File: src/rtl/divisor_programable.sv
// -----------------------------------------------------------------------------
// divisor_programable
//   Programmable clock-enable generator. It takes the divisor code from the
//   frequency selector and produces three things: a one-cycle Tick every
//   Div_act cycles, a near-50 % square wave, and a running tick count. A new
//   divisor is loaded only on the wrap edge, so a period is never cut short
//   or glitched.
//
// Ports
//   CLK       in   system clock, rising edge
//   Reset     in   asynchronous, active-high reset
//   En        in   count enable; 0 freezes all state (Tick forced low)
//   Div[5:0]  in   requested divisor N (values below 2 are clamped to 2)
//   Tick      out  registered strobe, one cycle per period
//   Clk_out   out  registered square wave: Div_act>>1 cycles high, rest low
//   Div_act   out  divisor currently in force
//   Pend      out  combinational; high while the clamped Div differs from Div_act
//   Tick_cnt  out  ticks since reset, modulo 256
// -----------------------------------------------------------------------------
module divisor_programable (
  input  logic       CLK,
  input  logic       Reset,
  input  logic       En,
  input  logic [5:0] Div,
  output logic       Tick,
  output logic       Clk_out,
  output logic [5:0] Div_act,
  output logic       Pend,
  output logic [7:0] Tick_cnt
);

  logic [5:0] cnt;
  logic [5:0] div_eff;
  logic [5:0] last_cnt;
  logic [5:0] half_cnt;
  logic       wrap;
  logic       half;

  // Divisors of 0 or 1 would give no room for a high and a low phase.
  assign div_eff  = (Div < 6'd2) ? 6'd2 : Div;

  // Div_act is never below 2, so neither subtraction can underflow.
  assign last_cnt = Div_act - 6'd1;
  assign half_cnt = (Div_act >> 1) - 6'd1;

  // Wrap takes priority: with Div_act = 2 the half point is cnt = 0 and the
  // wrap point is cnt = 1, so they never collide, but the ordering keeps
  // the intent explicit.
  assign wrap = En && (cnt == last_cnt);
  assign half = En && !wrap && (cnt == half_cnt);

  assign Pend = (div_eff != Div_act);

  always_ff @(posedge CLK or posedge Reset) begin
    if (Reset) begin
      cnt      <= 6'd0;
      Div_act  <= 6'd32;
      Tick     <= 1'b0;
      Clk_out  <= 1'b0;
      Tick_cnt <= 8'd0;
    end else if (wrap) begin
      cnt      <= 6'd0;
      Tick     <= 1'b1;
      Clk_out  <= 1'b1;
      Tick_cnt <= Tick_cnt + 8'd1;
      Div_act  <= div_eff;
    end else if (En) begin
      cnt  <= cnt + 6'd1;
      Tick <= 1'b0;
      if (half) begin
        Clk_out <= 1'b0;
      end
    end else begin
      Tick <= 1'b0;
    end
  end

endmodule

File: config.mk
export PLATFORM = asap7
export DESIGN_NAME = divisor_programable
export DESIGN_NICKNAME = d
export VERILOG_FILES = /design/src/rtl/divisor_programable.sv
export SDC_FILE = /design/constraint.sdc
export NUM_CORES = 1
export LEC_CHECK = 0
export BUFFER_PORTS_ARGS = -buffer_cell BUFx2_ASAP7_75t_R
export CORE_MARGIN = 0.5
export CORE_UTILIZATION = 50
export CORNER = WC
export DETAILED_ROUTE_END_ITERATION = 8
export GPL_TIMING_DRIVEN = 0
export PLACE_DENSITY_LB_ADDON = 0.2
export SYNTH_ARGS = -nofsm -noshare
export SYNTH_HDL_FRONTEND = slang
export SYNTH_SLANG_ARGS = --single-unit
File: constraint.sdc
# times in ps, capacitances in fF
create_clock -name CLK -period 620 [get_ports CLK]
set_clock_uncertainty 5 [all_clocks]
set_input_delay 155 -clock CLK [delete_from_list [all_inputs] [get_ports CLK]]
set_output_delay 155 -clock CLK [all_outputs]
set_load 0.5 [all_outputs]
Word level (Yosys, flattened, before mapping)
Cells that the tools add are included.
{"block": "word_totals", "register_bits": 22, "out_inout_bits": 17, "wordCells": 27}
{"block": "op_classes", "addsub": 4, "n_lt_le_gt_ge": 1, "eq_ne": 3, "n_mux": 7, "reduce_logical": 7}
{"op": "6-bit two-way mux", "count": 3}
{"op": "6-bit == test", "count": 2}
{"op": "8-bit by 1-bit adder with 8-bit output (second input constant)", "count": 1}
{"op": "6-bit by 1-bit adder with 6-bit output (second input constant)", "count": 1}
{"op": "6-bit by 2-bit less-than comparator with 1-bit output (second input constant)", "count": 1}
{"op": "6-bit != test", "count": 1}
{"op": "5-bit by 1-bit subtractor with 6-bit output (second input constant)", "count": 1}
{"op": "6-bit by 1-bit subtractor with 6-bit output (second input constant)", "count": 1}
{"op": "1-bit two-way mux", "count": 4}
{"op": "2-bit nonzero test", "count": 2}
{"op": "1-bit logical AND", "count": 3}
{"op": "2-bit AND reduction", "count": 1}
{"op": "1-bit zero test", "count": 1}

Logic depth before layout (Yosys ltp)
Gate-level depths: netlist of the first run.
{"block": "logic_depth", "depth_word": 9, "depth_mapped": 7}

Worst setup path after synthesis of the first run
OpenSTA, ideal clock, no wires.
{"block": "synth_timing", "kind": "input -> output", "start": "input Div[5]", "end": "output Pend", "arrival_ps": 342.3, "required_time_ps": 460.0, "setup_slack_ps": 117.7, "stages": 4, "path_buffers": 0, "path_cell_list": "OR4x1 OA21x2 XNOR2x2 OR3x1"}
{"block": "synth_between", "elab_chain_cells": 3}
{"element": "start: declaration", "line_no": "24", "text": "input logic [5:0] Div,"}
{"element": "6-bit by 2-bit less-than comparator with 1-bit output", "line_no": "40", "text": "assign div_eff = (Div < 6'd2) ? 6'd2 : Div;"}
{"element": "6-bit two-way mux *", "line_no": "40"}
{"element": "6-bit != test *", "line_no": "52", "text": "assign Pend = (div_eff != Div_act);"}
{"element": "end: declaration", "line_no": "28", "text": "output logic Pend,"}
Mark *: on every way between the ends. The rest lies on a longest branch, timed or not.

Final worst setup path of the first run
Ends and elaborated chain as after synthesis.

==> impl_metrics.env, run 1 <==
export IMPL_status="completed"
export IMPL_postSynthCellCount=154
export IMPL_clk_latency_ps=71
export IMPL_path_cells="BUFx2 -> OR4x1 -> NAND2x1 -> XNOR2x2 -> OR3x1 -> BUFx2"
export IMPL_ant_nets=0
export IMPL_drive_above_1_share_pct=39.8
export IMPL_hpwlAfterDp_um=271
export IMPL_antenna_cells=0
export IMPL_pwr_share_clk_pct=7.9
export IMPL_crit_top_cell="BUFx2"
export IMPL_seq_area_frac_synth_pct=37.4
export IMPL_layout_min_cycle_time_ps=571
export IMPL_cts_setup_buffers=0
export IMPL_synth_warnings=1
export IMPL_area_delta_synth_final_pct=21.6
export IMPL_fin_area_um2=27.1
export IMPL_cts_resized=0
export IMPL_power_mw=0.232
export IMPL_cts_root_buf="BUFx2"
export IMPL_design_portCount=26
export IMPL_numCtsBuffers=3
export IMPL_period_share_pct=92.1
export IMPL_cts_tree="built"
export IMPL_fill_cells=221
export IMPL_netlist_area_um2=22.3
export IMPL_grt_usage_pct=7.68
export IMPL_post_dp_cell_area_um2=26.4
export IMPL_critPathKind="input pin to primary output"
export IMPL_setup_viol=0
export IMPL_wl_per_cell_um=1.35
export IMPL_drc=0
export IMPL_seqPwrFrac_pct=29.3
export IMPL_timing_setup_tns_ps=0
export IMPL_drt_m2_wl_um=132
export IMPL_grt_pass1_vias=1422
export IMPL_dr_pass1_iters=2
export IMPL_rsz0062_at_grt="no"
export IMPL_power_density_nw_per_um2=8570
export IMPL_switchingPower_mw=0.0864
export IMPL_wl_m4_um=20
export IMPL_top_layer_used="M5"
export IMPL_grt_start_max_net_pins=23
export IMPL_swShare_pct=37.2
export IMPL_start_util_pct=52.2
export IMPL_htreeDepth=1
export IMPL_drt_wl_total_um=343
export IMPL_die_h_um=7.68
export IMPL_p_leak_nw=245
export IMPL_critical_path_peak_fanout=3
export IMPL_hp_class="flop to flop"
export IMPL_grt_overflow_total=0
export IMPL_max_cap_viol_count=0
export IMPL_drt_iter0_drc=28
export IMPL_p_int_mw=0.146
export IMPL_cts_sinks=22
export IMPL_num_vias=1461
export IMPL_fin_ws_ps=49.3
export IMPL_pwr_share_comb_pct=62.8
export IMPL_cts_max_path_buffers=2
export IMPL_core_area_um2=42.7
export IMPL_num_rows=24
export IMPL_ys_ff_latch=22
export IMPL_slew_headroom_pct=67.9
export IMPL_cpPeakStageDelay_ps=68
export IMPL_detailedPlace_worstSlack_ps=49.2
export IMPL_crit_required_ps=460
export IMPL_place_congestion=0.479
export IMPL_vdd_ir_drop_max_mv=1.79
export IMPL_avgSynthCellArea_um2=0.145
export IMPL_report_final_slew_viol_count=0
export IMPL_crit_arrival_ps=411
export IMPL_fp_dieW_um=7.68
export IMPL_viasPerCell=5.75
export IMPL_finalHoldViolCount=0
export IMPL_synthDistinctLibCells=27
export IMPL_crit_slowest_cell="OR4x1"
export IMPL_grt_pass1_wl_um=576
export IMPL_clkSlewWorstSetupHoldPaths_ps=60
export IMPL_holdBufCountCts=0
export IMPL_worst_pin_slew_ps=103
export IMPL_setup_worst_path_end_class="primary output"
export IMPL_cp_start_kind="input pin"
export IMPL_floorplan_die_area_um2=58.9
export IMPL_max_freq_mhz=1750
export IMPL_m3_length_um=181
export IMPL_io_buffers=25
export IMPL_final_nets=216
-- cells in the final DEF (no fill, tap or decap) --
cell type,count
XNOR2x1,6
AND3x1,5
NAND2x1,4
OAI21x1,9
OAI22x1,1
INVx1,22
NAND3x2,1
OA21x2,8
OR5x1,3
OR4x1,9
OR2x2,3
NAND3x1,2
AO221x1,1
BUFx8,1
XNOR2x2,16
INVx2,1
AO21x1,6
BUFx6f,6
DFFASRHQNx1,22
BUFx2,31
OR3x1,7
AND4x1,3
TIEHIx1,22
OA211x2,3
NOR2x1,2
XOR2x2,5
BUFx3,5
AND2x2,2
-- per-layer routing --
metal	vias up	track usage, %
M3	59	16.5
M2	811	17.0
M7	-	0
M4	14	1.58
M1	577	-
M5	0	1.89
M6	0	0
-- synth_stat cells, drive strengths merged --
library cell / n / share of area (%)
OAI22: 1 / 0.65
NAND3: 3 / 2.7
AND4: 3 / 1.4
NOR2: 2 / 0.78
AO21: 6 / 2.4
OAI21: 9 / 4.7
OR3: 7 / 2.7
BUF: 12 / 5.6
OR2: 3 / 1.2
OA21: 8 / 3.7
AND3: 5 / 2.0
OR5: 3 / 1.6
XNOR2: 22 / 16
NAND2: 4 / 1.6
AO221: 1 / 0.65
XOR2: 5 / 3.6
AND2: 2 / 0.78
OR4: 9 / 4.1
OA211: 3 / 1.6
INV: 23 / 4.6
TIEHI: 1 / 0.20
DFFASRHQN: 22 / 37
-- sequential cells by signal (all words and copies together), names as in the netlist --
| signal | cells |
|---|---|
| Clk_out | 1 |
| Div_act | 6 |
| Tick | 1 |
| Tick_cnt | 8 |
| cnt | 6 |
-- metrics by stage --
| step | instances | hold WS [ps] | utilization (%) |
|---|---|---|---|
| after detailed placement | 248 | 80.2 | 61.9 |
| after global placement | 248 | 78.5 | 61.9 |
| after global routing | 254 | 76.8 | 63.5 |
| after floorplan | 175 | 74.7 | - |
| after CTS | 252 | 78.6 | 62.8 |
| final | 254 | 76.7 | 63.5 |
-- critical path, delay by kind of cell --
kind          cells  cell delay (ps)
buf+inv           2               58
xor+xnor          1               56
simple gates      3              141
-- final cells by class --
class	count	area [um^2]	area share, %
Timing Repair Buffer	27	2.11	7.80
Multi-Input combinational cell	96	11.6	43.0
Inverter	23	1.02	3.76
Buffer	12	1.24	4.57
Sequential cell	22	8.34	30.8
Clock buffer	4	0.394	1.45
Tie cell	22	0.962	3.55
Tap cell	48	1.40	5.16
-- logic make-up after synthesis --
group                     synth area share, %
buffers and inverters                    10.1
DFF                                      37.4
AOI/OAI and AO/OA                        13.6
and+or+nand+nor                          18.8
xor gates and xnor gates                 19.8
other                                   0.196
-- worst paths after layout --
check	start	to	slack [ps]	cells past startpoint
worst max-delay path	Div[5]	Pend	49	6
worst min-delay path	Clk_out$_DFFE_PP0P_	Clk_out$_DFFE_PP0P_	77	1
worst max register to register	cnt[5]$_DFFE_PP0P_	Tick_cnt[5]$_DFFE_PP0P_	119	6
worst min register to register	Clk_out$_DFFE_PP0P_	Clk_out$_DFFE_PP0P_	77	1
max in group asynchronous	Reset	Div_act[5]$_DFFE_PP1P_	399	4
min in group asynchronous	Reset	Tick_cnt[0]$_DFFE_PP0P_	79	2
-- power groups by stage --
stage	combinational (mW)	clock [mW]	sequential (mW)
after CTS	0.146	0.0184	0.0682
final	0.146	0.0184	0.0680
after floorplan	0.124	0	0.0673
after global routing	0.153	0.0191	0.0692
after global placement	0.144	0	0.0687
after detailed placement	0.146	0	0.0693
Note: power is estimated with default switching activity, not from simulation.
==> run 2: changes to the inputs <==
Settings changed: BUFFER_PORTS_ARGS -buffer_cell BUFx2_ASAP7_75t_R to not set, CORE_UTILIZATION 50 to 40, DONT_BUFFER_PORTS set to 1.
Clock period 620 ps to 570 ps, I/O delays scaled along.
==> run 2 against run 1 <==
Non-clock buffer count fell by 25. Wire length up 8.2%. Sequential share of layout area increased by 2.1 points. Highest routed layer unchanged.
==> impl_metrics.env, run 2 (synthesis results as in run 1) <==
export IMPL_period_share_pct=91.2
export IMPL_power_mw=0.237
export IMPL_setup_worst_path_end_class="primary output"
export IMPL_core_area_um2=53.9
export IMPL_largest_register_ffs=8
export IMPL_holdBufCountCts=0
export IMPL_antenna_cells=0
export IMPL_hp_class="input pin to asynchronous set/reset pin"
export IMPL_grt_pass1_vias=1318
export IMPL_status="completed"
export IMPL_area_delta_synth_final_pct=13.8
export IMPL_rsz0062_at_grt="no"
export IMPL_largestRegisters="Tick_cnt: 8 flops, Div_act: 6 flops, cnt: 6 flops"
export IMPL_grt_usage_pct=7.14
export IMPL_io_buffers=0
export IMPL_clkSlewWorstSetupHoldPaths_ps=65
export IMPL_vdd_ir_drop_max_mv=1.72
export IMPL_drc=0
export IMPL_drive_above_1_share_pct=31.5
export IMPL_cts_tree="built"
export IMPL_drt_wl_total_um=371
export IMPL_cts_max_path_buffers=2
export IMPL_post_dp_cell_area_um2=24.8
export IMPL_path_cells="BUFx3 -> XNOR2x2 -> OR4x1 -> OR3x1"
export IMPL_critical_path_peak_fanout=8
export IMPL_numCtsBuffers=3
export IMPL_finalHoldViolCount=0
export IMPL_cts_root_buf="BUFx2"
export IMPL_max_freq_mhz=1920
export IMPL_fin_area_um2=25.4
export IMPL_design_portCount=26
export IMPL_cts_setup_buffers=0
export IMPL_clk_latency_ps=75
export IMPL_worst_pin_slew_ps=105
export IMPL_hpwlAfterDp_um=285
export IMPL_crit_slowest_cell="DFFASRHQNx1"
export IMPL_report_final_slew_viol_count=0
export IMPL_die_h_um=8.47
export IMPL_grt_start_max_net_pins=23
export IMPL_cp_num_buf_inv=1
export IMPL_slew_headroom_pct=67.1
export IMPL_ant_nets=0
export IMPL_num_rows=27
export IMPL_max_cap_viol_count=0
export IMPL_drt_iter0_drc=21
export IMPL_grt_overflow_total=0
export IMPL_power_density_nw_per_um2=9360
export IMPL_p_leak_nw=217
export IMPL_final_nets=191
export IMPL_layout_min_cycle_time_ps=520
export IMPL_num_vias=1350
export IMPL_wl_per_cell_um=1.58
export IMPL_fp_dieW_um=8.47
export IMPL_cp_start_kind="flop"
export IMPL_cts_resized=0
export IMPL_grt_pass1_wl_um=619
export IMPL_critical_path_top_delay_family="simple AND/OR/NAND/NOR gates"
export IMPL_timing_setup_tns_ps=0
export IMPL_critPathKind="flop to primary output"
export IMPL_crit_required_ps=423
export IMPL_crit_arrival_ps=373
export IMPL_mostFrequentLayoutCells="22 x DFFASRHQNx1, 22 x TIEHIx1, 22 x INVx1, 16 x XNOR2x2"
export IMPL_setup_viol=0
export IMPL_fill_cells=313
export IMPL_dr_pass1_iters=2
export IMPL_cpPeakStageDelay_ps=92
export IMPL_place_congestion=0.496
export IMPL_floorplan_die_area_um2=71.7
export IMPL_htreeDepth=1
export IMPL_top_register="Tick_cnt"
export IMPL_viasPerCell=5.74
export IMPL_cts_sinks=22
export IMPL_start_util_pct=41.3
-- run 2: cell types whose count changed in the layout (fill, tap and decap cells not counted) --
| cell | previous run | this run |
|---|---|---|
| BUFx2 | 31 | 6 |
| BUFx8 | 1 | 0 |
| INVx3 | 0 | 1 |
-- run 2: worst paths after layout --
check                                       start                       to  slack [ps]  cells past startpoint
min                                         Reset  Tick_cnt[7]$_DFFE_PP0P_          33                      1
max in group asynchronous                   Reset   Div_act[5]$_DFFE_PP1P_         394                      3
max                        Div_act[3]$_DFFE_PP0P_                     Pend          50                      4
max reg2reg                    cnt[5]$_DFFE_PP0P_  Tick_cnt[5]$_DFFE_PP0P_          70                      6
min in group CLK                           Div[2]   Div_act[2]$_DFFE_PP0P_          63                      1
min reg2reg                   Clk_out$_DFFE_PP0P_      Clk_out$_DFFE_PP0P_          77                      1
-- run 2: power breakdown --
group / internal [mW] / switching (mW)
clock network: 0.00489 / 0.0116
logic: 0.0796 / 0.0670
registers: 0.0605 / 0.0136
total: 0.145 / 0.0922
-- run 2: final cells by class --
class                      count  area [um^2]  share of cell area, %
inverter                      23         1.02                   4.02
multi-input combinational     96         11.6                   45.9
sequential                    22         8.34                   32.9
tap                           54         1.57                   6.21
buffer                        12         1.24                   4.89
clock buffer                   3        0.219                  0.862
tie                           22        0.962                   3.79
timing repair buffer           2        0.292                   1.15
clock inverter                 1       0.0729                  0.287
-- run 2: worst register-to-register path: cells and delay by family (launching register included) --
kind / cells / stage delay [ps]
buffers and inverters: 1 / 43
DFF: 1 / 143
xor gates and xnor gates: 2 / 75
AOI/OAI and AO/OA: 1 / 70
and+or+nand+nor: 2 / 142
-- run 2: through the flow --
| step | setup slack, ps | std cells | hold slack [ps] | utilization [%] |
|---|---|---|---|---|
| 3_3_place_gp | 81.2 | 229 | 78.5 | 46.0 |
| 5_1_grt | 36.8 | 235 | 28.2 | 47.0 |
| 2_1_floorplan | 92.7 | 175 | 74.7 | - |
| 4_1_cts | 45.5 | 233 | 59.9 | 46.5 |
| 3_5_place_dp | 75.9 | 229 | 80.0 | 46.0 |
| 6_report | 50.0 | 235 | 33.2 | 47.0 |
-- run 2: layer usage --
| metal | part of all wire [%] | GRT usage [%] | routed length (um) |
|---|---|---|---|
| M7 | 0 | 0 | 0 |
| M6 | 0 | 0 | 0 |
| M5 | 4.3 | 2.77 | 16 |
| M4 | 5.7 | 2.04 | 21 |
| M3 | 49 | 14.7 | 183 |
| M2 | 40 | 15.3 | 149 |
